This design was run with a modified .lib file in place of the original IHP SG13G2 PDK's. Gate delays, capacitances and power were changed (see the excerpt below), so these are not the results of the original IHP SG13G2. The PDK's .lef, .gds and wire RC files are unchanged.

`config.mk`:
```
export PLATFORM = ihp-sg13g2
export DESIGN_NAME = pcpi_mm_sequencer_flat
export DESIGN_NICKNAME = d
export VERILOG_FILES = /design/src/rtl/pcpi_mm_pkg.sv /design/src/rtl/pcpi_mm_sequencer_if.sv /design/src/rtl/pcpi_word_bank.sv /design/src/rtl/pcpi_mm_sequencer.sv /design/src/flat_wrapper.sv
export SDC_FILE = /design/constraint.sdc
export NUM_CORES = 1
export LEC_CHECK = 0
export ABC_AREA = 1
export BUFFER_PORTS_ARGS = -buffer_cell sg13g2_buf_2
export CAP_MARGIN = 0
export CORE_ASPECT_RATIO = 0.5
export CORE_MARGIN = 20
export CORE_UTILIZATION = 61
export DETAILED_ROUTE_END_ITERATION = 16
export LIB_FILES = /design/modified/sg13g2_stdcell_typ_1p20V_25C.lib
export PLACE_DENSITY_LB_ADDON = 0.25
export SYNTH_ARGS = -nofsm -noshare
export SYNTH_HDL_FRONTEND = slang
export SYNTH_SLANG_ARGS = --single-unit
```
`constraint.sdc`:
```
create_clock -name clk -period 1.69 [get_ports clk]
set_clock_uncertainty 0.15 [all_clocks]
set_input_delay 0.338 -clock clk [delete_from_list [all_inputs] [get_ports clk]]
set_output_delay 0.338 -clock clk [all_outputs]
set_load 0.005 [all_outputs]
```
`src/rtl/pcpi_mm_pkg.sv`:
```
// Shared definitions for the PCPI matrix-multiply sequencer: opcode, funct3
// codes, bank address map, FSM/instruction-kind enums and instruction packing.
package pcpi_mm_pkg;

  localparam logic [6:0]  OPCODE      = 7'b0001011;
  localparam logic [2:0]  F_WRITE     = 3'b000;
  localparam logic [2:0]  F_CLEAR     = 3'b101;
  localparam logic [2:0]  F_START     = 3'b111;

  localparam int unsigned A_BASE      = 0;
  localparam int unsigned B_BASE      = 9;
  localparam int unsigned BIAS_BASE   = 18;
  localparam int unsigned THRESH_ADDR = 27;
  localparam int unsigned NUM_WORDS   = THRESH_ADDR + 1;

  localparam int unsigned IDX_W       = 5;
  localparam int unsigned DATA_W      = 16;
  localparam int unsigned INSN_W      = 32;

  typedef enum logic [2:0] {
    S_IDLE,
    S_SCAN,
    S_REQ,
    S_WAIT,
    S_GAP,
    S_FINISH
  } state_e;

  typedef enum logic [1:0] {
    K_WRITE,
    K_START,
    K_CLEAR
  } kind_e;

  // Coprocessor instruction word layout
  typedef struct packed {
    logic              rsvd;
    logic [DATA_W-1:0] value;
    logic [2:0]        funct3;
    logic [IDX_W-1:0]  index;
    logic [6:0]        opcode;
  } insn_t;

  function automatic logic [INSN_W-1:0] pack_insn(input logic [2:0]        funct3,
                                                  input logic [IDX_W-1:0]  index,
                                                  input logic [DATA_W-1:0] value);
    insn_t w;
    w.rsvd   = 1'b0;
    w.value  = value;
    w.funct3 = funct3;
    w.index  = index;
    w.opcode = OPCODE;
    return w;
  endfunction

endpackage

```
`src/rtl/pcpi_mm_sequencer_if.sv`:
```
// PCPI bus between the sequencer (master) and the coprocessor (slave).
//   pcpi_valid/pcpi_insn : instruction request from master
//   pcpi_wr/pcpi_rd      : responder write flag and result
//   pcpi_wait            : responder busy indication (informational)
//   pcpi_ready           : responder completion
interface pcpi_mm_sequencer_if;
  import pcpi_mm_pkg::*;

  logic              pcpi_valid;
  logic [INSN_W-1:0] pcpi_insn;
  logic              pcpi_wr;
  logic [INSN_W-1:0] pcpi_rd;
  logic              pcpi_wait;
  logic              pcpi_ready;

  modport master (
    output pcpi_valid, pcpi_insn,
    input  pcpi_wr, pcpi_rd, pcpi_wait, pcpi_ready
  );

  modport slave (
    input  pcpi_valid, pcpi_insn,
    output pcpi_wr, pcpi_rd, pcpi_wait, pcpi_ready
  );
endinterface

```
`src/rtl/pcpi_word_bank.sv`:
```
// Staging bank: NUM_WORDS x 16-bit words plus a dirty bit per word.
//   we/waddr/wdata : host write, sets the word's dirty bit
//   clr/clr_idx    : clears one dirty bit after its write instruction completes
//   set_all        : marks every word dirty (reset)
//   raddr/rdata_c  : combinational read port
//   dirty          : dirty bitmap
module pcpi_word_bank
  import pcpi_mm_pkg::*;
(
  input  logic                 clk,
  input  logic                 we,
  input  logic [IDX_W-1:0]     waddr,
  input  logic [DATA_W-1:0]    wdata,
  input  logic                 clr,
  input  logic [IDX_W-1:0]     clr_idx,
  input  logic                 set_all,
  input  logic [IDX_W-1:0]     raddr,
  output logic [DATA_W-1:0]    rdata_c,
  output logic [NUM_WORDS-1:0] dirty
);

  logic [DATA_W-1:0] mem [NUM_WORDS];

  // Word storage: no reset, contents are undefined until written
  always_ff @(posedge clk) begin
    if (we) mem[waddr] <= wdata;
  end

  // Dirty bitmap; set_all dominates
  always_ff @(posedge clk) begin
    if (set_all) begin
      dirty <= '1;
    end else begin
      if (clr) dirty[clr_idx] <= 1'b0;
      if (we)  dirty[waddr]   <= 1'b1;
    end
  end

  assign rdata_c = (32'(raddr) < NUM_WORDS) ? mem[raddr] : '0;

endmodule

```
`src/rtl/pcpi_mm_sequencer.sv`:
```
// PCPI initiator that pushes changed bank words to the matrix-multiply
// coprocessor, starts it, captures the result and then clears it.
//   cfg_we/cfg_addr/cfg_data : host bank writes (ignored while busy)
//   go                       : start a run (accepted only when idle)
//   busy/done                : run in progress / one-cycle end-of-run pulse
//   err_timeout              : sticky, any instruction timed out this run
//   result/result_wr         : pcpi_rd/pcpi_wr captured at start completion
//   pcpi                     : PCPI master port
module pcpi_mm_sequencer
  import pcpi_mm_pkg::*;
#(
  parameter int unsigned TIMEOUT = 64
) (
  input  logic                clk,
  input  logic                resetn,
  input  logic                cfg_we,
  input  logic [IDX_W-1:0]    cfg_addr,
  input  logic [DATA_W-1:0]   cfg_data,
  input  logic                go,
  output logic                busy,
  output logic                done,
  output logic                err_timeout,
  output logic [INSN_W-1:0]   result,
  output logic                result_wr,
  pcpi_mm_sequencer_if.master pcpi
);

  localparam int unsigned CNT_W = $clog2(TIMEOUT + 1);

  state_e               state_q, state_d;
  kind_e                kind_q, kind_d;
  logic [IDX_W-1:0]     idx_q, idx_d;
  logic [CNT_W-1:0]     cnt_q, cnt_d;
  logic                 clear_sent_q, clear_sent_d;
  logic                 valid_d;
  logic [INSN_W-1:0]    insn_d;
  logic                 err_d;
  logic [INSN_W-1:0]    result_d;
  logic                 result_wr_d;
  logic                 bank_we_c;
  logic                 bank_clr_c;
  logic [DATA_W-1:0]    rdata_c;
  logic [NUM_WORDS-1:0] dirty;
  logic                 unused_wait;

  assign unused_wait = pcpi.pcpi_wait;

  // Host writes only land while idle and in range
  assign bank_we_c = cfg_we && (state_q == S_IDLE) && (32'(cfg_addr) < NUM_WORDS);

  pcpi_word_bank u_bank (
    .clk     (clk),
    .we      (bank_we_c),
    .waddr   (cfg_addr),
    .wdata   (cfg_data),
    .clr     (bank_clr_c),
    .clr_idx (idx_q),
    .set_all (!resetn),
    .raddr   (idx_q),
    .rdata_c (rdata_c),
    .dirty   (dirty)
  );

  // Next-state and next-output logic
  always_comb begin
    state_d      = state_q;
    kind_d       = kind_q;
    idx_d        = idx_q;
    cnt_d        = cnt_q;
    clear_sent_d = clear_sent_q;
    insn_d       = pcpi.pcpi_insn;
    err_d        = err_timeout;
    result_d     = result;
    result_wr_d  = result_wr;
    bank_clr_c   = 1'b0;

    case (state_q)
      S_IDLE: begin
        if (go) begin
          idx_d        = '0;
          err_d        = 1'b0;
          clear_sent_d = 1'b0;
          state_d      = S_SCAN;
        end
      end
      S_SCAN: begin
        if (32'(idx_q) == NUM_WORDS) begin
          kind_d  = K_START;
          insn_d  = pack_insn(F_START, '0, '0);
          state_d = S_REQ;
        end else if (dirty[idx_q]) begin
          kind_d  = K_WRITE;
          insn_d  = pack_insn(F_WRITE, idx_q, rdata_c);
          state_d = S_REQ;
        end else begin
          idx_d = idx_q + IDX_W'(1);
        end
      end
      S_REQ: begin
        // pcpi_ready here belongs to the previous instruction
        cnt_d = '0;
        if (kind_q == K_CLEAR) clear_sent_d = 1'b1;
        state_d = S_WAIT;
      end
      S_WAIT: begin
        if (pcpi.pcpi_ready) begin
          if (kind_q == K_WRITE) begin
            bank_clr_c = 1'b1;
            idx_d      = idx_q + IDX_W'(1);
          end else if (kind_q == K_START) begin
            result_d    = pcpi.pcpi_rd;
            result_wr_d = pcpi.pcpi_wr;
          end
          state_d = S_GAP;
        end else if (32'(cnt_q) >= TIMEOUT - 1) begin
          // Abort: a timed-out write/start still gets a clear; a timed-out clear ends the run
          err_d = 1'b1;
          if (kind_q == K_CLEAR) begin
            state_d = S_FINISH;
          end else begin
            kind_d  = K_CLEAR;
            state_d = S_GAP;
          end
        end else if (32'(cnt_q) < TIMEOUT) begin
          cnt_d = cnt_q + CNT_W'(1);
        end
      end
      S_GAP: begin
        if (kind_q == K_WRITE) begin
          state_d = S_SCAN;
        end else if (kind_q == K_START || !clear_sent_q) begin
          kind_d  = K_CLEAR;
          insn_d  = pack_insn(F_CLEAR, '0, '0);
          state_d = S_REQ;
        end else begin
          state_d = S_FINISH;
        end
      end
      S_FINISH: begin
        state_d = S_IDLE;
      end
      default: begin
        state_d = S_IDLE;
      end
    endcase

    valid_d = (state_d == S_REQ) || (state_d == S_WAIT);
    if (!valid_d) insn_d = '0;
  end

  // State and registered outputs
  always_ff @(posedge clk) begin
    if (!resetn) begin
      state_q         <= S_IDLE;
      kind_q          <= K_WRITE;
      idx_q           <= '0;
      cnt_q           <= '0;
      clear_sent_q    <= 1'b0;
      pcpi.pcpi_valid <= 1'b0;
      pcpi.pcpi_insn  <= '0;
      busy            <= 1'b0;
      done            <= 1'b0;
      err_timeout     <= 1'b0;
      result          <= '0;
      result_wr       <= 1'b0;
    end else begin
      state_q         <= state_d;
      kind_q          <= kind_d;
      idx_q           <= idx_d;
      cnt_q           <= cnt_d;
      clear_sent_q    <= clear_sent_d;
      pcpi.pcpi_valid <= valid_d;
      pcpi.pcpi_insn  <= insn_d;
      busy            <= (state_d != S_IDLE);
      done            <= (state_d == S_FINISH);
      err_timeout     <= err_d;
      result          <= result_d;
      result_wr       <= result_wr_d;
    end
  end

endmodule

```
`src/flat_wrapper.sv`:
```
// flat-port wrapper written by rule: the top's interface ports become plain ports
module pcpi_mm_sequencer_flat import pcpi_mm_pkg::*;
#(
  parameter int unsigned TIMEOUT = 64
)
  (clk, resetn, cfg_we, cfg_addr, cfg_data, go, busy, done, err_timeout, result, result_wr, pcpi_pcpi_valid, pcpi_pcpi_insn, pcpi_pcpi_wr, pcpi_pcpi_rd, pcpi_pcpi_wait, pcpi_pcpi_ready);
  pcpi_mm_sequencer_if pcpi_i ();
  input  logic clk;
  input  logic resetn;
  input  logic cfg_we;
  input  logic [IDX_W-1:0] cfg_addr;
  input  logic [DATA_W-1:0] cfg_data;
  input  logic go;
  output logic busy;
  output logic done;
  output logic err_timeout;
  output logic [INSN_W-1:0] result;
  output logic result_wr;
  output wire logic [$bits(pcpi_i.pcpi_valid)-1:0] pcpi_pcpi_valid;
  output wire logic [$bits(pcpi_i.pcpi_insn)-1:0] pcpi_pcpi_insn;
  input wire logic [$bits(pcpi_i.pcpi_wr)-1:0] pcpi_pcpi_wr;
  input wire logic [$bits(pcpi_i.pcpi_rd)-1:0] pcpi_pcpi_rd;
  input wire logic [$bits(pcpi_i.pcpi_wait)-1:0] pcpi_pcpi_wait;
  input wire logic [$bits(pcpi_i.pcpi_ready)-1:0] pcpi_pcpi_ready;
  assign pcpi_pcpi_valid = pcpi_i.pcpi_valid;
  assign pcpi_pcpi_insn = pcpi_i.pcpi_insn;
  assign pcpi_i.pcpi_wr = pcpi_pcpi_wr;
  assign pcpi_i.pcpi_rd = pcpi_pcpi_rd;
  assign pcpi_i.pcpi_wait = pcpi_pcpi_wait;
  assign pcpi_i.pcpi_ready = pcpi_pcpi_ready;
  pcpi_mm_sequencer #(.TIMEOUT(TIMEOUT)) u_core (.clk(clk), .resetn(resetn), .cfg_we(cfg_we), .cfg_addr(cfg_addr), .cfg_data(cfg_data), .go(go), .busy(busy), .done(done), .err_timeout(err_timeout), .result(result), .result_wr(result_wr), .pcpi(pcpi_i));
endmodule
```
`ihp-sg13g2_excerpts/config.mk`:
```
# From ihp-sg13g2/config.mk (excerpt)
# A value set with ?= is a default, which the design's own settings replace.
export DONT_USE_CELLS += \
sg13g2_lgcp_1 \
sg13g2_sighold \
sg13g2_slgcp_1 \
sg13g2_dfrbp_2
export MIN_ROUTING_LAYER    ?= Metal2
export MAX_ROUTING_LAYER    ?= Metal5
```
`ihp-sg13g2_excerpts/tech.lef`:
```
# From ihp-sg13g2/lef/sg13g2_tech.lef (excerpt)
LAYER Metal2
  TYPE ROUTING ;
  DIRECTION VERTICAL ;
  PITCH 0.48 ;
  WIDTH 0.20 ;
END Metal2
LAYER Metal3
  TYPE ROUTING ;
  DIRECTION HORIZONTAL ;
  PITCH 0.42 ;
  WIDTH 0.20 ;
END Metal3
LAYER Metal4
  TYPE ROUTING ;
  DIRECTION VERTICAL ;
  PITCH 0.48 ;
  WIDTH 0.20 ;
END Metal4
LAYER Metal5
  TYPE ROUTING ;
  DIRECTION HORIZONTAL ;
  PITCH 0.42 ;
  WIDTH 0.20 ;
END Metal5
# From ihp-sg13g2/lef/sg13g2_stdcell.lef (excerpt)
SITE CoreSite
  CLASS CORE ;
  SIZE 0.48 BY 3.78 ;
END CoreSite
```
`ihp-sg13g2_excerpts/setRC.tcl`:
```
# From ihp-sg13g2/setRC.tcl (excerpt)
# Resistance in kohm and capacitance in pF, per um of wire. Final timing uses extracted values instead.
set_layer_rc -layer Metal2 -resistance 2.53519E-03 -capacitance 1.69121E-04
set_layer_rc -layer Metal3 -resistance 1.54329E-03 -capacitance 1.82832E-04
set_layer_rc -layer Metal4 -resistance 6.31424E-04 -capacitance 1.66454E-04
set_layer_rc -layer Metal5 -resistance 6.84051E-04 -capacitance 8.57431E-05
set_wire_rc -signal -resistance 2.07259E-03 -capacitance 1.73072E-04
set_wire_rc -clock -resistance 2.48603E-03 -capacitance 1.44812E-04
```
`ihp-sg13g2_excerpts/modified/cells.lib`:
```
/* modified .lib (not the original values) */
/* Excerpt of the modified library that the flow read. Cells: for some kinds of gate, the type with
   the most instances after synthesis of the first run. Some cells of the worst setup path after
   synthesis of the first run are included. Some of that path's arcs have their delay table, with
   only the index points near the path's slews and loads. Further tables are examples, with their
   first few index points only. Everything else is left out. */
/* /design/modified/sg13g2_stdcell_typ_1p20V_25C.lib (modified) */
library (sg13g2_stdcell_typ_1p20V_25C) {
  delay_model : table_lookup;
  capacitive_load_unit (1,pf);
  leakage_power_unit : "1pW";
  time_unit : "1ns";
  voltage_unit : "1V";
  input_threshold_pct_fall : 50;
  input_threshold_pct_rise : 50;
  nom_voltage : 1.2;
  output_threshold_pct_fall : 50;
  output_threshold_pct_rise : 50;
  slew_lower_threshold_pct_fall : 20;
  slew_lower_threshold_pct_rise : 20;
  slew_upper_threshold_pct_fall : 80;
  slew_upper_threshold_pct_rise : 80;
  power_lut_template (POWER_7x7ds1) {
    variable_1 : input_transition_time;
    variable_2 : total_output_net_capacitance;
  }
  lu_table_template (TIMING_DELAY_7x7ds1) {
    variable_1 : input_net_transition;
    variable_2 : total_output_net_capacitance;
  }
  power_lut_template (passive_POWER_7x1ds1) {
    variable_1 : input_transition_time;
  }
  cell (sg13g2_a21oi_1) {
    area : 9.072;
    cell_leakage_power : 275.89;
    pin (Y) {
      direction : "output";
      function : "!((A1*A2)+B1)";
      timing () {
        related_pin : "A1";
        timing_sense : negative_unate;
        timing_type : combinational;
        cell_fall (TIMING_DELAY_7x7ds1) {
          index_1 ("0.0186, 0.0966, 0.174");
          index_2 ("0.001, 0.0234");
          values ( \
            "0.0343539, 0.116821", \
            "0.0597104, 0.15337", \
            "0.0755737, 0.185515" \
          );
        }
      }
      internal_power () {
        related_pin : "B1";
        rise_power (POWER_7x7ds1) {
          index_1 ("0.0186, 0.0966, 0.174");
          index_2 ("0.001, 0.0234");
          values ( \
            "0.00154335, 0.00185128", \
            "0.00150244, 0.00168001", \
            "0.00160842, 0.00162732" \
          );
        }
      }
    }
    pin (A1) {
      direction : "input";
      capacitance : 0.00250155;
    }
    pin (A2) {
      direction : "input";
      capacitance : 0.00253108;
    }
    pin (B1) {
      direction : "input";
      capacitance : 0.00238898;
    }
  }
  cell (sg13g2_and2_1) {
    area : 9.072;
    cell_leakage_power : 319.255;
    pin (X) {
      direction : "output";
      function : "(A*B)";
      timing () {
        related_pin : "A";
        timing_sense : positive_unate;
        timing_type : combinational;
        cell_rise (TIMING_DELAY_7x7ds1) {
          index_1 ("0.0186, 0.0966, 0.174");
          index_2 ("0.001, 0.0234, 0.039");
          values ( \
            "0.0464082, 0.0945574, 0.125149", \
            "0.068941, 0.117772, 0.14831", \
            "0.0837277, 0.133136, 0.163834" \
          );
        }
      }
    }
    pin (A) {
      direction : "input";
      capacitance : 0.00277139;
    }
    pin (B) {
      direction : "input";
      capacitance : 0.00276437;
    }
  }
  cell (sg13g2_buf_16) {
    area : 45.36;
    pin (X) {
      direction : "output";
      function : "A";
      timing () {
        related_pin : "A";
        timing_sense : positive_unate;
        timing_type : combinational;
        cell_rise (TIMING_DELAY_7x7ds1) {
          index_1 ("0.0186, 0.0966");
          index_2 ("0.001, 0.3744");
          values ( \
            "0.0347012, 0.080564", \
            "0.0580382, 0.104641" \
          );
        }
      }
    }
    pin (A) {
      direction : "input";
      capacitance : 0.0180729;
    }
  }
  cell (sg13g2_buf_8) {
    area : 23.5872;
    cell_leakage_power : 1634.75;
    pin (X) {
      direction : "output";
      function : "A";
    }
    pin (A) {
      direction : "input";
      capacitance : 0.00907973;
    }
  }
  cell (sg13g2_dfrbpq_1) {
    area : 48.9888;
    cell_leakage_power : 1368.18;
    pin (Q) {
      direction : "output";
      function : "IQ";
      timing () {
        related_pin : "CLK";
        timing_sense : non_unate;
        timing_type : rising_edge;
        cell_rise (TIMING_DELAY_7x7ds1) {
          index_1 ("0.0186, 0.0966");
          index_2 ("0.001, 0.0234");
          values ( \
            "0.162564, 0.230418", \
            "0.201638, 0.27009" \
          );
        }
      }
    }
    pin (CLK) {
      direction : "input";
      capacitance : 0.00243732;
      internal_power () {
        rise_power (passive_POWER_7x1ds1) {
          index_1 ("0.0186, 0.0966");
          values ( \
            "0.0113782, 0.0109803" \
          );
        }
      }
    }
    pin (D) {
      direction : "input";
      capacitance : 0.00124927;
    }
    pin (RESET_B) {
      direction : "input";
      capacitance : 0.00447626;
    }
    ff (IQ,IQN) {
      clear : "RESET_B'";
      clocked_on : "CLK";
      next_state : "D";
    }
  }
  cell (sg13g2_inv_1) {
    area : 5.4432;
    cell_leakage_power : 88.2045;
    pin (Y) {
      direction : "output";
      function : "!(A)";
    }
    pin (A) {
      direction : "input";
      capacitance : 0.00283878;
    }
  }
  cell (sg13g2_inv_8) {
    area : 18.144;
    pin (Y) {
      direction : "output";
      function : "!(A)";
      timing () {
        related_pin : "A";
        timing_sense : negative_unate;
        timing_type : combinational;
        cell_fall (TIMING_DELAY_7x7ds1) {
          index_1 ("0.0186, 0.0966");
          index_2 ("0.001, 0.1872, 0.312");
          values ( \
            "0.016734, 0.0759301, 0.112503", \
            "0.032639, 0.12378, 0.163715" \
          );
        }
      }
    }
    pin (A) {
      direction : "input";
      capacitance : 0.0222262;
    }
  }
  cell (sg13g2_mux2_1) {
    area : 18.144;
    cell_leakage_power : 537.019;
    pin (X) {
      direction : "output";
      function : "(!S*A0)+(S*A1)";
      timing () {
        related_pin : "A0";
        timing_sense : positive_unate;
        timing_type : combinational;
        cell_rise (TIMING_DELAY_7x7ds1) {
          index_1 ("0.0186, 0.0966, 0.174");
          index_2 ("0.001, 0.0234");
          values ( \
            "0.0458799, 0.0868911", \
            "0.0665036, 0.107708", \
            "0.0805379, 0.122261" \
          );
        }
      }
    }
    pin (A0) {
      direction : "input";
      capacitance : 0.00255811;
    }
    pin (A1) {
      direction : "input";
      capacitance : 0.00265384;
    }
    pin (S) {
      direction : "input";
      capacitance : 0.00464629;
    }
  }
  cell (sg13g2_nand2_1) {
    area : 7.2576;
    cell_leakage_power : 103.182;
    pin (Y) {
      direction : "output";
      function : "!(A*B)";
    }
    pin (A) {
      direction : "input";
      capacitance : 0.00271277;
    }
    pin (B) {
      direction : "input";
      capacitance : 0.00279943;
    }
  }
  cell (sg13g2_nand2_2) {
    area : 10.8864;
    pin (Y) {
      direction : "output";
      function : "!(A*B)";
      timing () {
        related_pin : "A";
        timing_sense : negative_unate;
        timing_type : combinational;
        cell_fall (TIMING_DELAY_7x7ds1) {
          index_1 ("0.0186, 0.0966");
          index_2 ("0.001, 0.0468");
          values ( \
            "0.0269262, 0.124632", \
            "0.0472043, 0.164788" \
          );
        }
      }
    }
    pin (A) {
      direction : "input";
      capacitance : 0.00525612;
    }
    pin (B) {
      direction : "input";
      capacitance : 0.00537034;
    }
  }
  cell (sg13g2_nor2_1) {
    area : 7.2576;
    cell_leakage_power : 124.385;
    pin (Y) {
      direction : "output";
      function : "!(A+B)";
      timing () {
        related_pin : "B";
        timing_sense : negative_unate;
        timing_type : combinational;
        cell_rise (TIMING_DELAY_7x7ds1) {
          index_1 ("0.0186, 0.0966, 0.174");
          index_2 ("0.001, 0.0234");
          values ( \
            "0.0272916, 0.129271", \
            "0.0449051, 0.156455", \
            "0.0544191, 0.182066" \
          );
        }
      }
      internal_power () {
        related_pin : "B";
        rise_power (POWER_7x7ds1) {
          index_1 ("0.0186, 0.0966, 0.174");
          index_2 ("0.001, 0.0234");
          values ( \
            "0.00156733, 0.00186049", \
            "0.0015088, 0.00168276", \
            "0.00161692, 0.00166724" \
          );
        }
      }
    }
    pin (A) {
      direction : "input";
      capacitance : 0.00264539;
    }
    pin (B) {
      direction : "input";
      capacitance : 0.00253958;
    }
  }
  cell (sg13g2_nor2_2) {
    area : 10.8864;
    pin (Y) {
      direction : "output";
      function : "!(A+B)";
      timing () {
        related_pin : "A";
        timing_sense : negative_unate;
        timing_type : combinational;
        cell_rise (TIMING_DELAY_7x7ds1) {
          index_1 ("0.0186, 0.0966");
          index_2 ("0.001, 0.0234");
          values ( \
            "0.0303338, 0.0817763", \
            "0.0483006, 0.105411" \
          );
        }
      }
    }
    pin (A) {
      direction : "input";
      capacitance : 0.00504889;
    }
    pin (B) {
      direction : "input";
      capacitance : 0.00487576;
    }
  }
  cell (sg13g2_o21ai_1) {
    area : 9.072;
    cell_leakage_power : 208.956;
    pin (Y) {
      direction : "output";
      function : "!((A1+A2)*B1)";
      timing () {
        related_pin : "A1";
        timing_sense : negative_unate;
        timing_type : combinational;
        cell_rise (TIMING_DELAY_7x7ds1) {
          index_1 ("0.0186, 0.0966, 0.174");
          index_2 ("0.001, 0.0234, 0.039");
          values ( \
            "0.0621626, 0.207973, 0.307815", \
            "0.0886739, 0.23811, 0.338215", \
            "0.105912, 0.263901, 0.364373" \
          );
        }
      }
    }
    pin (A1) {
      direction : "input";
      capacitance : 0.0034727;
    }
    pin (A2) {
      direction : "input";
      capacitance : 0.00344082;
    }
    pin (B1) {
      direction : "input";
      capacitance : 0.00330592;
    }
  }
  cell (sg13g2_or2_1) {
    area : 9.072;
    cell_leakage_power : 149.363;
    pin (X) {
      direction : "output";
      function : "(A+B)";
      timing () {
        related_pin : "A";
        timing_sense : positive_unate;
        timing_type : combinational;
        cell_rise (TIMING_DELAY_7x7ds1) {
          index_1 ("0.0186, 0.0966");
          index_2 ("0.001, 0.0234, 0.039");
          values ( \
            "0.0349474, 0.0758514, 0.10278", \
            "0.0579888, 0.0992174, 0.126179" \
          );
        }
      }
    }
    pin (A) {
      direction : "input";
      capacitance : 0.00222187;
    }
    pin (B) {
      direction : "input";
      capacitance : 0.00206741;
    }
  }
  cell (sg13g2_tiehi) {
    area : 7.2576;
    cell_leakage_power : 89.4218;
    pin (L_HI) {
      direction : "output";
      function : "1";
    }
  }
  cell (sg13g2_xnor2_1) {
    area : 14.5152;
    cell_leakage_power : 432.383;
    pin (Y) {
      direction : "output";
      function : "!(A^B)";
      timing () {
        related_pin : "A";
        timing_sense : non_unate;
        timing_type : combinational;
        cell_rise (TIMING_DELAY_7x7ds1) {
          index_1 ("0.0186, 0.0966, 0.174");
          index_2 ("0.001, 0.0234");
          values ( \
            "0.0549401, 0.188279", \
            "0.0827572, 0.220769", \
            "0.100038, 0.248831" \
          );
        }
      }
    }
    pin (A) {
      direction : "input";
      capacitance : 0.00449743;
    }
    pin (B) {
      direction : "input";
      capacitance : 0.00407065;
    }
  }
}
```
(results with the modified .lib)
Yosys cells after proc, flatten, opt, wreduce, memory -nomap -nowiden. Memories as Yosys holds them, arrays and structs flattened. A register that Yosys moved wholly into a read port is not among the register bits. Index checks and enable logic that the tools add are counted.

Register bits after elaboration: 115. Bits in latches: 0. RAM bits: 448. Bits in read-only memories: 0. Word-level logic and storage cells: 131. Memories kept: 1.

Memory list: u_core.u_bank.mem (words 28, width 16, read ports 1, clocked after memory_dff 1, wr ports 1, RTL line pcpi_word_bank.sv:22) `logic [DATA_W-1:0] mem [NUM_WORDS];`.

Add/sub/neg operators: 2. Multipliers: 0. Divide/modulo/power cells: 0. $lt $le $gt $ge: 8. Equal/unequal tests: 24. Shifts and indexed selects: 0. Multiplexer cells: 55. Bitwise operators: 4. Reduce and logical (&&, ||, !) cells: 24.

Operators with widths (number): two-way mux 32 bit (4); two-way mux 28 bit (3); one-hot mux 32 bit (2 select lines) (1); two-way mux 5 bit (7); bitwise AND 28 bit (1); inverter 28 bit (1); bitwise OR 28 bit (1); two-way mux 3 bit (7); two-way mux 7 bit (3); two-way mux 16 bit (1); != test 2 bit, second input constant (8); AND reduction 4 bit (4); one-hot mux 3 bit (5 select lines) (1); one-hot mux 5 bit (3 select lines) (1); two-way mux 2 bit (7); one-hot mux 7 bit (2 select lines) (1); two-way mux 1 bit (13); equality test 3 x 2 -> 1 bit, second input constant (4); less-than comparator 5 x 6 -> 1 bit, second input constant (2); demux 1 bit (select 5 bit) (2); >= comparator 5 x 1 -> 1 bit, second input constant (2); less-than comparator 5 bit, second input constant (2); != test 2 x 1 -> 1 bit, second input constant (5); nonzero test 3 bit (3); 24 further kinds (33).

Longest topological paths before layout. Gate-level depths: netlist of the first run.

Word-level depth: 10. Gate-level depth with buffers: 16.

By module. Synthesis of the first run repeated with hierarchy kept, for this count alone.

Cells, all modules: 3229. Area, all modules: 54626.1 um^2.

By module, submodules not included: pcpi_word_bank (instances 1, cells an instance 2703, area each 46539.4 um^2); pcpi_mm_sequencer (instances 1, cells an instance 526, area each 8086.7 um^2).

Least setup slack after synthesis of the first run. OpenSTA, ideal clock, no wires.

Kind: register to register. From: register u_core.idx_q[1]. To: register, netlist name u_core.pcpi.pcpi_insn[14]. Library setup time: 124 ps. Data arrival time: 917 ps. Data required time: 1416 ps. Setup slack: 499 ps. Stages on the path, launching flop included: 17. Buffers on the path: 5. Clock period less this slack: 1191 ps. Path through: dfrbpq_1 buf_16 inv_8 nand2_2 buf_4 nor2b_1 nor2_2 a21oi_1 nor2_1 nand2_2 nor3_2 buf_8 nor3_2 buf_4 buf_8 nor2_2 nor3_2.

Cells in the longest elaborated chain, start to end: 8.

Ends and longest elaborated chain: start: declaration (RTL line pcpi_mm_sequencer.sv:32) `logic [IDX_W-1:0] idx_q, idx_d;`; start signal: assignment (RTL line pcpi_mm_sequencer.sv:169) `idx_q <= idx_d;`; binary-select mux 1 bit (select 5 bit) (RTL line pcpi_mm_sequencer.sv:91) `end else if (dirty[idx_q]) begin`; two-way mux 1 bit (implied by the code) (RTL line pcpi_mm_sequencer.sv:91); two-way mux 3 bit (RTL line pcpi_mm_sequencer.sv:91); two-way mux 3 bit (RTL line pcpi_mm_sequencer.sv:87) `if (32'(idx_q) == NUM_WORDS) begin`; one-hot mux 3 bit (5 select lines) (RTL line pcpi_mm_sequencer.sv:77) `case (state_q)`; equality test 3 x 2 -> 1 bit (RTL line pcpi_mm_sequencer.sv:147) `valid_d = (state_d == S_REQ) || (state_d == S_WAIT);`; logical OR 1 bit (RTL line pcpi_mm_sequencer.sv:147); AND reduction 2 bit (no source line).

Several ways; a longest one is shown, not always the timed one. The select of a mux whose other input is x is not followed. A chain may end at the register's enable or synchronous reset.

Worst setup path after layout of the first run.
From: register u_core.idx_q[1]. To: register u_core.idx_q[1].

Cells in the longest elaborated chain, start to end: 4.

Ends and longest elaborated chain (RTL line): binary-select mux 1 bit (select 5 bit) or adder 5 x 1 -> 5 bit (tied branches) (pcpi_mm_sequencer.sv:91, pcpi_mm_sequencer.sv:96, pcpi_mm_sequencer.sv:109); two-way mux 1 bit (implied by the code), or another cell as far along (pcpi_mm_sequencer.sv:91); != test 2 bit (no source line), or another cell as far along; AND reduction 6 bit (no source line) or one-hot mux 5 bit (3 select lines) (tied branches).

Several ways; a longest one is shown, not always the timed one. The select of a mux whose other input is x is not followed.

Cells and area after synthesis of the first run, for the excerpt's cell types.
Instances and area: nor2_1 (number 754, total area 5472.2 um^2); dfrbpq_1 (number 559, total area 27384.7 um^2); a21oi_1 (number 378, total area 3429.2 um^2); nor2_2 (number 163, total area 1774.5 um^2); inv_1 (number 120, total area 653.2 um^2); o21ai_1 (number 113, total area 1025.1 um^2); buf_8 (number 89, total area 2099.3 um^2); nand2_1 (number 41, total area 297.6 um^2); buf_16 (number 36, total area 1633.0 um^2); mux2_1 (number 28, total area 508.0 um^2); and2_1 (number 28, total area 254.0 um^2); nand2_2 (number 15, total area 163.3 um^2); or2_1 (number 3, total area 27.2 um^2); inv_8 (number 2, total area 36.3 um^2); xnor2_1 (number 2, total area 29.0 um^2); tiehi (number 1, total area 7.3 um^2); other types (23) (number 841, total area 9224.3 um^2); total (number 3173, total area 54018.2 um^2).

Slew, load and delay along the worst setup path after synthesis of the first run. OpenSTA, ideal clock, no wires.

Kind: register to register. Clock arrival at the launching flip-flop: 0.0000 ns.

Arc by arc: dfrbpq_1 (pins CLK -> Q, edge in and out rise -> rise, input transition 0.0000 ns, fanout 1, load capacitance 0.0184 pF, arc delay 0.2058 ns, arrival at the output 0.2058 ns); buf_16 (pins A -> X, edge in and out rise -> rise, input transition 0.0872 ns, fanout 10, load capacitance 0.0545 pF, arc delay 0.0619 ns, arrival at the output 0.2677 ns); inv_8 (pins A -> Y, edge in and out rise -> fall, input transition 0.0188 ns, fanout 3, load capacitance 0.0105 pF, arc delay 0.0198 ns, arrival at the output 0.2875 ns); nand2_2 (pins A -> Y, edge in and out fall -> rise, input transition 0.0113 ns, fanout 1, load capacitance 0.0041 pF, arc delay 0.0223 ns, arrival at the output 0.3098 ns); buf_4 (pins A -> X, edge in and out rise -> rise, input transition 0.0206 ns, fanout 9, load capacitance 0.0258 pF, arc delay 0.0572 ns, arrival at the output 0.3670 ns); nor2b_1 (pins A -> Y, edge in and out rise -> fall, input transition 0.0265 ns, fanout 1, load capacitance 0.0051 pF, arc delay 0.0261 ns, arrival at the output 0.3931 ns); nor2_2 (pins A -> Y, edge in and out fall -> rise, input transition 0.0232 ns, fanout 1, load capacitance 0.0025 pF, arc delay 0.0348 ns, arrival at the output 0.4279 ns); a21oi_1 (pins A1 -> Y, edge in and out rise -> fall, input transition 0.0225 ns, fanout 1, load capacitance 0.0025 pF, arc delay 0.0411 ns, arrival at the output 0.4690 ns); nor2_1 (pins B -> Y, edge in and out fall -> rise, input transition 0.0318 ns, fanout 1, load capacitance 0.0053 pF, arc delay 0.0504 ns, arrival at the output 0.5194 ns); nand2_2 (pins A -> Y, edge in and out rise -> fall, input transition 0.0497 ns, fanout 2, load capacitance 0.0101 pF, arc delay 0.0560 ns, arrival at the output 0.5754 ns); nor3_2 (pins B -> Y, edge in and out fall -> rise, input transition 0.0459 ns, fanout 2, load capacitance 0.0143 pF, arc delay 0.1026 ns, arrival at the output 0.6780 ns); buf_8 (pins A -> X, edge in and out rise -> rise, input transition 0.0979 ns, fanout 10, load capacitance 0.0304 pF, arc delay 0.0656 ns, arrival at the output 0.7435 ns); nor3_2 (pins C -> Y, edge in and out rise -> fall, input transition 0.0198 ns, fanout 1, load capacitance 0.0038 pF, arc delay 0.0196 ns, arrival at the output 0.7632 ns); buf_4 (pins A -> X, edge in and out fall -> fall, input transition 0.0221 ns, fanout 5, load capacitance 0.0253 pF, arc delay 0.0502 ns, arrival at the output 0.8134 ns); buf_8 (pins A -> X, edge in and out fall -> fall, input transition 0.0212 ns, fanout 10, load capacitance 0.0475 pF, arc delay 0.0500 ns, arrival at the output 0.8634 ns); nor2_2 (pins B -> Y, edge in and out fall -> rise, input transition 0.0206 ns, fanout 1, load capacitance 0.0050 pF, arc delay 0.0338 ns, arrival at the output 0.8971 ns); nor3_2 (pins C -> Y, edge in and out rise -> fall, input transition 0.0319 ns, fanout 1, load capacitance 0.0013 pF, arc delay 0.0199 ns, arrival at the output 0.9171 ns).

Data arrival time: 0.9171 ns. Data required time: 1.4156 ns. Setup slack: 0.4985 ns.

(results with the modified .lib)
==> results of run 1 <==
-- worst max-delay path, delay by kind of cell (launching register included) --
| kind | cells | cell delay (ps) |
|---|---|---|
| flops | 1 | 290 |
| compound gates | 2 | 110 |
| buf+inv | 3 | 230 |
| simple gates | 10 | 700 |
-- final timing paths --
check,endpoint,slack (ps),depth (start not counted)
max,u_core.idx_q[1],110,15
min,u_core.cnt_q[5],120,2
min reg2reg,u_core.cnt_q[5],120,2
max reg2reg,u_core.idx_q[1],110,15
-- placed cells by master (no fill, tap or decap), types with 30 or more instances in the layout --
| cell | instances |
|---|---|
| a21oi_2 | 215 |
| tiehi | 559 |
| nor2_1 | 754 |
| o21ai_1 | 113 |
| inv_1 | 120 |
| a21oi_1 | 378 |
| nand2_1 | 41 |
| dfrbpq_1 | 557 |
| nor2_2 | 163 |
| nor3_1 | 266 |
| nor2b_1 | 51 |
| nor3_2 | 30 |
| buf_16 | 97 |
| buf_8 | 38 |
| buf_2 | 205 |
| buf_1 | 330 |
-- cell families after synthesis --
family                 Yosys count  share of synthesized area, %
AO/OA/AOI/OAI                  717                          14.3
XOR/XNOR                         2                        0.0537
buffers and inverters          434                          11.3
flip-flops                     559                          50.7
multiplexers                    28                         0.940
other                            2                        0.0269
AND/OR/NAND/NOR               1431                          22.7
-- power groups by stage --
stage,Clock (uW),Sequential (uW),Combinational [uW]
3_5_place_dp,0,24800,4660
4_1_cts,9570,24800,4750
2_1_floorplan,0,24400,3510
6_report,9560,24800,4840
5_1_grt,10000,25000,5520
3_3_place_gp,0,24700,4410
-- flip-flops by register name, summed over array words and instances, names as in the netlist, named ones only --
| name | count |
|---|---|
| u_core.kind_q | 2 |
| u_core.u_bank.dirty | 28 |
| u_core.result_wr | 1 |
| u_core.err_timeout | 1 |
| u_core.cnt_q | 7 |
| u_core.result | 32 |
| u_core.state_q | 3 |
| u_core.idx_q | 5 |
| u_core.done | 1 |
| u_core.clear_sent_q | 1 |
| u_core.busy | 1 |
| u_core.pcpi.pcpi_insn | 24 |
| u_core.u_bank.mem | 448 |
-- cell type report --
class / count / area (um^2)
Inverter: 138 / 835
Multi-Input combinational cell: 2178 / 20500
Tie cell: 564 / 4090
Fill cell: 3734 / 23200
Timing Repair Buffer: 590 / 5410
Clock buffer: 98 / 4410
Sequential cell: 559 / 27400
-- layer usage --
metal   share of wire, %  GRT usage, %
Metal4               4.3         0.336
Metal5             0.078       0.00290
Metal2                50          28.6
Metal3                46          19.9
-- stage by stage --
stage / hold WS (ps) / setup slack, ps / instance area [um^2]
2_1_floorplan: 99.8 / 499 / 58100
3_3_place_gp: 111 / 137 / 58100
3_5_place_dp: 116 / 114 / 58100
4_1_cts: 47.5 / 77.1 / 62600
5_1_grt: 71.9 / 8.99 / 62600
6_report: 122 / 114 / 62600
-- what timing repair did --
item                                    in CTS  in global routing
gates resized for setup                      0                  2
endpoints found under the setup margin       0                 26
endpoints found under the hold margin        0                  0
setup buffers                                0                  6
==> results by group, run 1 <==
Logic synthesis
  • Synth Instances: 3173
  • Leading area contributor after synthesis: dfrbpq_1
  • Yosys cell types: 39
  • Synth top area share: between 50 and 60%
  • Syn Area/Cell: roughly 17 um^2
  • #FFs+latches synth: about 560
  • Synth area leaders: dfrbpq_1 (51%), nor2_1 (10%), a21oi_1 (6.3%)
  • Synthesis Warnings: 1
  • Register area share after synthesis: 50.7%
  • Synth cell count leaders: nor2_1 (754), dfrbpq_1 (559), a21oi_1 (378), nor3_1 (266), a21oi_2 (215)
  • Mapped Area: between 0.05 and 0.06 mm^2
  • Predominant post-synthesis flop cell: dfrbpq_1
  • Most numerous cell in the Yosys netlist: nor2_1

Route
  • DR WL Metal3: ~50000 um
  • Residual DRC: 0
  • Mean number of vias per cell: just under 6
  • Routed Metal2 length: 53800 um
  • Metal4 WL: around 4600 um
  • WL per Instance: ~26 um
  • Via count: roughly 24k
  • Initial DRC count: roughly 1.5k
  • Routed Antenna Nets: 0
  • Total Routed Length: 108000 um
  • TritonRoute pass-1 iters: 5

Clock network
  • Hold-fix buffers, CTS: 0
  • CTS tree: built
  • Clock slew at reported path FFs: around 10 ps
  • Maximum root-to-sink buffer count: 3
  • Worst-skew pair later-pin latency: 190 ps
  • Clock sink count: 559
  • CTS Root Cell: buf_16
  • Htree depth: 4
  • TritonCTS Buffers: between 80 and 90

Power and ir drop
  • Leak Pwr: about 3.5 uW
  • Combinational power share: 12.4%
  • Pint: 30900 uW
  • Sequential Power Share: between 60% and 70%
  • Power Density: between 600 and 700 mW/mm^2
  • Switching power: between 8000 and 9000 uW
  • Sw Ratio: about a fifth
  • Worst vdd ir: approximately 0.016 V
  • Tot Pwr: between 30000 and 40000 uW
  • Clock Power Share: 24.4%

Min path
  • Hold path start: u_core.cnt_q[5]
  • HP Class: reg -> reg

Cells and area
  • # diodes: 0
  • Final nets: roughly 4.2k
  • Final non-filler cell total: 4127
  • Layout cell share with drive strength beyond 1: about a fifth
  • Fin util: about 73%
  • Layout area overhead: 15.9%

Setup path
  • Startpoint types: flip-flop
  • Crit-path max cell delay: a little under 300 ps
  • CP max-delay cell: dfrbpq_1
  • Critical path arrival: 1490 ps
  • Req. time, crit path: around 1600 ps
  • Worst path cell trace: buf_4 > inv_8 > nand2_2 > nor2b_1 > nor2_2 > a21oi_1 > nor2_1 > nand2_2 > nor2_2 > nor2_2 > nor2_1 > buf_1 > nor2_1 > a21oi_1 > nor2_1
  • Most frequent cell on the critical path: nor2_1
  • Worst r2r src: u_core.idx_q[1]
  • CP Max Fanout: 8
  • CP startpoint: u_core.idx_q[1]
  • Nature of the critical path endpoint: flip-flop
  • Critical path type: reg -> reg

Flow run
  • Max-cap violations: 0

Floorplanning
  • Core area: about 0.086 mm^2
  • Row cnt: 54
  • Die span in y: around 250 um
  • IO Pins: between 100 and 150
  • Die W: between 400 and 500 um
  • Total die area: around 0.12 mm^2
  • Tap cells: 0
  • Initial Util: approximately 63%

Global routing
  • Overall Global Routing Usage: a little under an eighth
  • Global-route wire length before repair: about 170000 um
  • Number of antenna violations at the first check in global routing: 0
  • Grt ovf: 0
  • Vias in the first global route: around 24k
  • Largest net degree at the start of global routing: 17

Timing
  • Minimum clock period after layout: about 1600 ps
  • F_max: 635 MHz
  • Setup tns final: 0 ps
  • Max_slew headroom: roughly 86%
  • Slew @ Worst Pin: between 300 and 400 ps
  • Period utilization: 93.3%
  • Max Slew Vio Count: 0
  • Max-fanout violation count: 1
  • Final setup fails: 0
  • RSZ-0062 raised after global routing: no
  • Final hold viol count: 0

Status
  • Failing checks: fanout limit
  • Status: finished with violations

Placement
  • Placed cells: between 4k and 5k
  • Hpwl dp: ~81000 um
  • Port buffer count: 122
  • Gpl congestion: 0.523
(Power assumes the default switching activity.)
==> inputs of run 2 (changes only) <==
BUFFER_PORTS_ARGS = -buffer_cell sg13g2_buf_4   (was -buffer_cell sg13g2_buf_2)
(results with the modified .lib)
==> results by group, run 2 (synthesis gave the netlist of run 1 again) <==
Cells and area
  • Final nets: 4182 (was 4178)
  • Max FFs per register: 448 (unchanged)
  • Reg with most FFs: u_core.u_bank.mem (unchanged)
  • Fillers: 3692 (was 3734)
  • Most frequent cells in the layout: nor2_1 (754), tiehi (559), dfrbpq_1 (558) (was nor2_1 (754), tiehi (559), dfrbpq_1 (557))
  • # diodes: 0 (unchanged)
  • Most common cell after layout, fill and taps aside: nor2_1 (unchanged)
  • Top flop regs: u_core.u_bank.mem x448, u_core.result x32, u_core.u_bank.dirty x28 (unchanged)
  • Layout cell share with drive strength beyond 1: 19.1% (was 19.7%)
  • Layout area overhead: 16.8% (was 15.9%)

Timing
  • Minimum clock period after layout: 1600 ps (was 1580 ps)
  • Setup WS post-layout: 89.2 ps (was 114 ps)
  • Final setup fails: 0 (unchanged)
  • Max Slew Vio Count: 0 (unchanged)
  • Setup tns final: 0 ps (unchanged)
  • Period utilization: 94.7% (was 93.3%)
  • Final hold viol count: 0 (unchanged)
  • Slew @ Worst Pin: 329 ps (was 357 ps)
  • Max_slew headroom: 86.9% (was 85.8%)
  • RSZ-0062 raised after global routing: yes (was no)
  • Max-fanout violation count: 1 (unchanged)
  • Hold WS: 123 ps (was 122 ps)
  • F_max: 625 MHz (was 635 MHz)

Setup path
  • Startpoint types: flip-flop (unchanged)
  • Crit-path max cell delay: 230 ps (was 290 ps)
  • CP Max Fanout: 8 (unchanged)
  • Critical path type: reg -> reg (unchanged)
  • Critical path arrival: 1520 ps (was 1490 ps)
  • Req. time, crit path: 1610 ps (about the same)
  • CP max-delay cell: dfrbpq_1 (unchanged)
  • Worst path cell trace: inv_4 > nand2_2 > nor2_2 > nand2_2 > nor3_2 > nand3_1 > nor2_2 > buf_1 > nand3b_1 (was buf_4 > inv_8 > nand2_2 > nor2b_1 > nor2_2 > a21oi_1 > nor2_1 > nand2_2 > nor2_2 > nor2_2 > nor2_1 > buf_1 > nor2_1 > a21oi_1 > nor2_1)
  • Nature of the critical path endpoint: flip-flop (unchanged)

Clock network
  • Clock sink count: 559 (unchanged)
  • CTS Root Cell: buf_16 (unchanged)
  • Maximum root-to-sink buffer count: 3 (unchanged)
  • Worst-skew pair later-pin latency: 200 ps (was 190 ps)
  • CTS tree: built (unchanged)
  • TritonCTS Buffers: 87 (unchanged)
  • Clock slew at reported path FFs: 20 ps (was 10 ps)
  • Htree depth: 4 (unchanged)

Min path
  • HP Class: reg -> reg (unchanged)

Route
  • Routed Antenna Nets: 0 (unchanged)
  • Residual DRC: 0 (unchanged)
  • Via count: 23.8k (about the same)
  • WL per Instance: 26.3 um (was 26.2 um)
  • Initial DRC count: 1332 (was 1480)
  • TritonRoute pass-1 iters: 5 (unchanged)
  • Mean number of vias per cell: 5.75 (was 5.77)
  • Total Routed Length: 109000 um (was 108000 um)

Global routing
  • Grt Metal3 use: 20.1% (was 19.9%)
  • Largest net degree at the start of global routing: 17 (unchanged)
  • GR Util Metal4: 0.314% (was 0.336%)
  • Global-route wire length before repair: 168000 um (was 166000 um)
  • Grt ovf: 0 (unchanged)
  • Overall Global Routing Usage: 12.1% (was 12.0%)
  • Global Route Metal2 Usage: 28.9% (was 28.6%)
  • Busiest grt layer: Metal2 (unchanged)
  • Number of antenna violations at the first check in global routing: 0 (unchanged)
  • Vias in the first global route: 23.9k (about the same)

Floorplanning
  • Die span in y: 250 um (unchanged)
  • Initial Util: 62.9% (unchanged)
  • Die W: 461 um (unchanged)
  • IO Pins: 129 (unchanged)
  • Tap cells: 0 (unchanged)
  • Total die area: 0.115 mm^2 (unchanged)
  • Row cnt: 54 (unchanged)
  • Core area: 0.0858 mm^2 (unchanged)

Power and ir drop
  • Worst vdd ir: 0.0145 V (was 0.0156 V)
  • Leak Pwr: 3.50 uW (was 3.52 uW)
  • Power Density: 622 mW/mm^2 (was 626 mW/mm^2)
  • Tot Pwr: 39300 uW (was 39200 uW)

Status
  • Failing checks: fanout limit (unchanged)
  • Status: finished with violations (unchanged)

Placement
  • Hpwl dp: 82200 um (was 81400 um)
  • Setup WS pre-CTS: 111 ps (was 114 ps)
  • Gpl congestion: 0.520 (was 0.523)
  • Port buffer count: 122 (unchanged)

Flow run
  • Max-cap violations: 0 (unchanged)
run 2: worst max-delay path, delay by kind of cell, from the launching register on:
kind	cells	cell delay (ps)
buffers and inverters	2	190
flip-flops	1	230
AND/OR/NAND/NOR	7	910
run 2: repair_timing:
item	CTS	global route
hold buffers	0	0
gates resized for setup	0	1
setup buffers	0	6
setup endpoints to repair	0	20
run 2: routing by layer:
metal / wire length (um) / vias to the layer above
Metal5: 23 / -
Metal4: 3900 / 6
Metal3: 50200 / 633
Metal2: 54700 / 10900
Metal1: - / 12200
run 2: power breakdown:
part	switching [uW]	internal, uW
registers	1280	23500
logic	3050	1840
clock network	4060	5520
run 2: worst paths after layout:
path                            slack (ps)  cells past startpoint              start                 endpoint
worst max-delay path                    90                      9  u_core.state_q[1]  u_core.u_bank.dirty[26]
worst min-delay path                   120                      2    u_core.cnt_q[5]          u_core.cnt_q[5]
worst max register to register          90                      9  u_core.state_q[1]  u_core.u_bank.dirty[26]
worst min register to register         120                      2    u_core.cnt_q[5]          u_core.cnt_q[5]
run 2: final cells by class:
| type | count | area, um^2 | area share, % |
|---|---|---|---|
| sequential | 559 | 27400 | 43.4 |
| multi-input combinational | 2178 | 20500 | 32.5 |
| timing repair buffer | 594 | 5890 | 9.34 |
| clock buffer | 98 | 4410 | 6.98 |
| tie | 564 | 4090 | 6.48 |
| inverter | 138 | 835 | 1.32 |
run 2: stage by stage:
step                cell area [um^2]  util [%]  std cells
floorplan                      58100         -       3735
global route                   63100      73.5       4131
finish                         63100      73.5       4131
global placement               58600      68.3       4026
detailed placement             58600      68.3       4027
CTS                            63000      73.4       4125
==> inputs of run 3 (changes only) <==
RECOVER_POWER = 100   (was unset)
(results with the modified .lib)
==> results by group, run 3 (synthesis gave the netlist of run 1 again) <==
Clock network
  • Htree depth: 4 (unchanged)
  • Maximum root-to-sink buffer count: 3 (unchanged)
  • CTS tree: built (unchanged)
  • Clock slew at reported path FFs: 20 ps (about the same)
  • CTS Root Cell: buf_16 (unchanged)
  • TritonCTS Buffers: 87 (unchanged)
  • Clock sink count: 559 (unchanged)
  • Worst-skew pair later-pin latency: 190 ps (was 200 ps)

Global routing
  • Largest net degree at the start of global routing: 17 (unchanged)
  • Number of antenna violations at the first check in global routing: 0 (unchanged)
  • Grt ovf: 0 (unchanged)
  • Global-route wire length before repair: 168000 um (unchanged)
  • Overall Global Routing Usage: 12.1% (unchanged)
  • Vias in the first global route: 23.9k (unchanged)

Min path
  • HP Class: reg -> reg (unchanged)
  • Hold Path Cell Cnt: 2 (unchanged)
  • Hold path start: u_core.cnt_q[5] (unchanged)
  • Hold endpoint: u_core.cnt_q[5] (unchanged)

Setup path
  • R2R Path End: u_core.u_bank.dirty[26] (unchanged)
  • Req. time, crit path: 1610 ps (about the same)
  • CP Max Fanout: 8 (unchanged)
  • Critical path type: reg -> reg (unchanged)
  • Nature of the critical path endpoint: flip-flop (unchanged)
  • R2r worst-path depth: 9 (unchanged)
  • Worst r2r src: u_core.state_q[1] (unchanged)
  • Flop-to-flop setup slack: 90 ps (about the same)
  • Critical path arrival: 1520 ps (about the same)
  • Startpoint types: flip-flop (unchanged)

Power and ir drop
  • Clock Power Share: 24.4% (about the same)
  • Sequential Power Share: 63.2% (about the same)
  • Combinational power share: 12.4% (about the same)
  • Pint: 30900 uW (about the same)
  • Switching power: 8350 uW (was 8380 uW)
  • Sw Ratio: 21.3% (about the same)
  • Worst vdd ir: 0.0142 V (was 0.0145 V)
  • Leak Pwr: 3.47 uW (was 3.50 uW)
  • Power Density: 622 mW/mm^2 (about the same)

Cells and area
  • Final non-filler cell total: 4131 (unchanged)
  • Most frequent cells in the layout: nor2_1 (761), tiehi (559), dfrbpq_1 (558) (was nor2_1 (754), tiehi (559), dfrbpq_1 (558))
  • Reg with most FFs: u_core.u_bank.mem (unchanged)
  • Most common cell after layout, fill and taps aside: nor2_1 (unchanged)
  • Max FFs per register: 448 (unchanged)
  • Fin util: 73.5% (about the same)
  • Final nets: 4182 (unchanged)
  • Layout area overhead: 16.8% (about the same)
  • Layout cell share with drive strength beyond 1: 17.3% (was 19.1%)
  • Top flop regs: u_core.u_bank.mem x448, u_core.result x32, u_core.u_bank.dirty x28 (unchanged)
  • # diodes: 0 (unchanged)

Status
  • Status: finished with violations (unchanged)
  • Failing checks: fanout limit (unchanged)

Timing
  • Final setup fails: 0 (unchanged)
  • Max Slew Vio Count: 0 (unchanged)
  • Minimum clock period after layout: 1600 ps (about the same)
  • RSZ-0062 raised after global routing: yes (unchanged)
  • Period utilization: 94.8% (was 94.7%)
  • Max_slew headroom: 86.1% (was 86.9%)
  • Max-fanout violation count: 1 (unchanged)
  • Slew @ Worst Pin: 348 ps (was 329 ps)
  • Final hold viol count: 0 (unchanged)
  • F_max: 624 MHz (was 625 MHz)

Floorplanning
  • Row cnt: 54 (unchanged)
  • Tap cells: 0 (unchanged)
  • Die span in y: 250 um (unchanged)
  • Die W: 461 um (unchanged)
  • Core area: 0.0858 mm^2 (unchanged)
  • Initial Util: 62.9% (unchanged)
  • IO Pins: 129 (unchanged)
  • Total die area: 0.115 mm^2 (unchanged)

Placement
  • Gpl congestion: 0.520 (unchanged)
  • Hpwl dp: 82200 um (unchanged)
  • Port buffer count: 122 (unchanged)
  • Placed cells: 4027 (unchanged)

Route
  • Via count: 23.8k (about the same)
  • Routed Metal2 length: 54700 um (about the same)
  • Routed Antenna Nets: 0 (unchanged)
  • Residual DRC: 0 (unchanged)
  • Initial DRC count: 1270 (was 1332)
  • Total Routed Length: 109000 um (about the same)
  • Mean number of vias per cell: 5.76 (was 5.75)
  • TritonRoute pass-1 iters: 7 (was 5)
  • Metal4 WL: 3920 um (was 3900 um)
  • DR WL Metal3: 50200 um (about the same)
  • WL per Instance: 26.3 um (about the same)

Flow run
  • Max-cap violations: 0 (unchanged)
run 3: per-stage QoR:
stage                     hold slack, ps  setup TNS [ps]  cell area, um^2  worst slack (ps)  total power, uW
after global routing                69.1           -74.3            63100             -29.5            40700
after global placement               110               0            58600               138            29100
final                                124               0            63100              88.2            39200
after CTS                           66.7               0            63000              90.5            39200
after detailed placement             122               0            58600               111            29500
after floorplan                     99.8               0            58100               499            27900
run 3: layout make-up:
cell class,instances,area [um^2]
tie,564,4090
multi-input combinational,2178,20500
clock buffer,98,4410
fill,3703,22800
sequential,559,27400
timing repair buffer,594,5890
inverter,138,833
run 3: repair_timing:
action	CTS	global route
setup buffers	0	6
hold buffers	0	0
gates resized for setup	0	1
endpoints found under the setup margin	0	20
run 3: layer usage:
metal	share of wire (%)	track usage [%]
Metal3	46	20.1
Metal4	3.6	0.314
Metal5	0.026	0
Metal2	50	28.9
run 3: worst max path at each step:
stage | start | end | slack, ps
after floorplan | u_core.idx_q[1] | u_core.pcpi.pcpi_insn[14] | 500
after global placement | flip-flop | u_core.pcpi.pcpi_insn[26] | 140
after detailed placement | flip-flop | u_core.pcpi.pcpi_insn[19] | 110
after CTS | u_core.state_q[1] | u_core.u_bank.mem[25][7] | 90
after global routing | u_core.state_q[1] | u_core.u_bank.mem[26][3] | -30
final | u_core.state_q[1] | u_core.u_bank.dirty[26] | 90
run 3: power groups by stage:
stage	registers, uW	logic [uW]	clock network, uW
final	24800	4870	9560
after floorplan	24400	3510	0
after detailed placement	24800	4720	0
after global placement	24700	4430	0
after global routing	25000	5580	10100
after CTS	24800	4790	9590
run 3: worst max-delay path: stages (launching register included):
cell and delay [ps]:
dfrbpq_1 230, inv_4 50, nand2_2 70, nor2_2 70, nand2_2 100, nor3_2 110, nand3_1 230, nor2_2 230
buf_1 140, nand3b_1 100
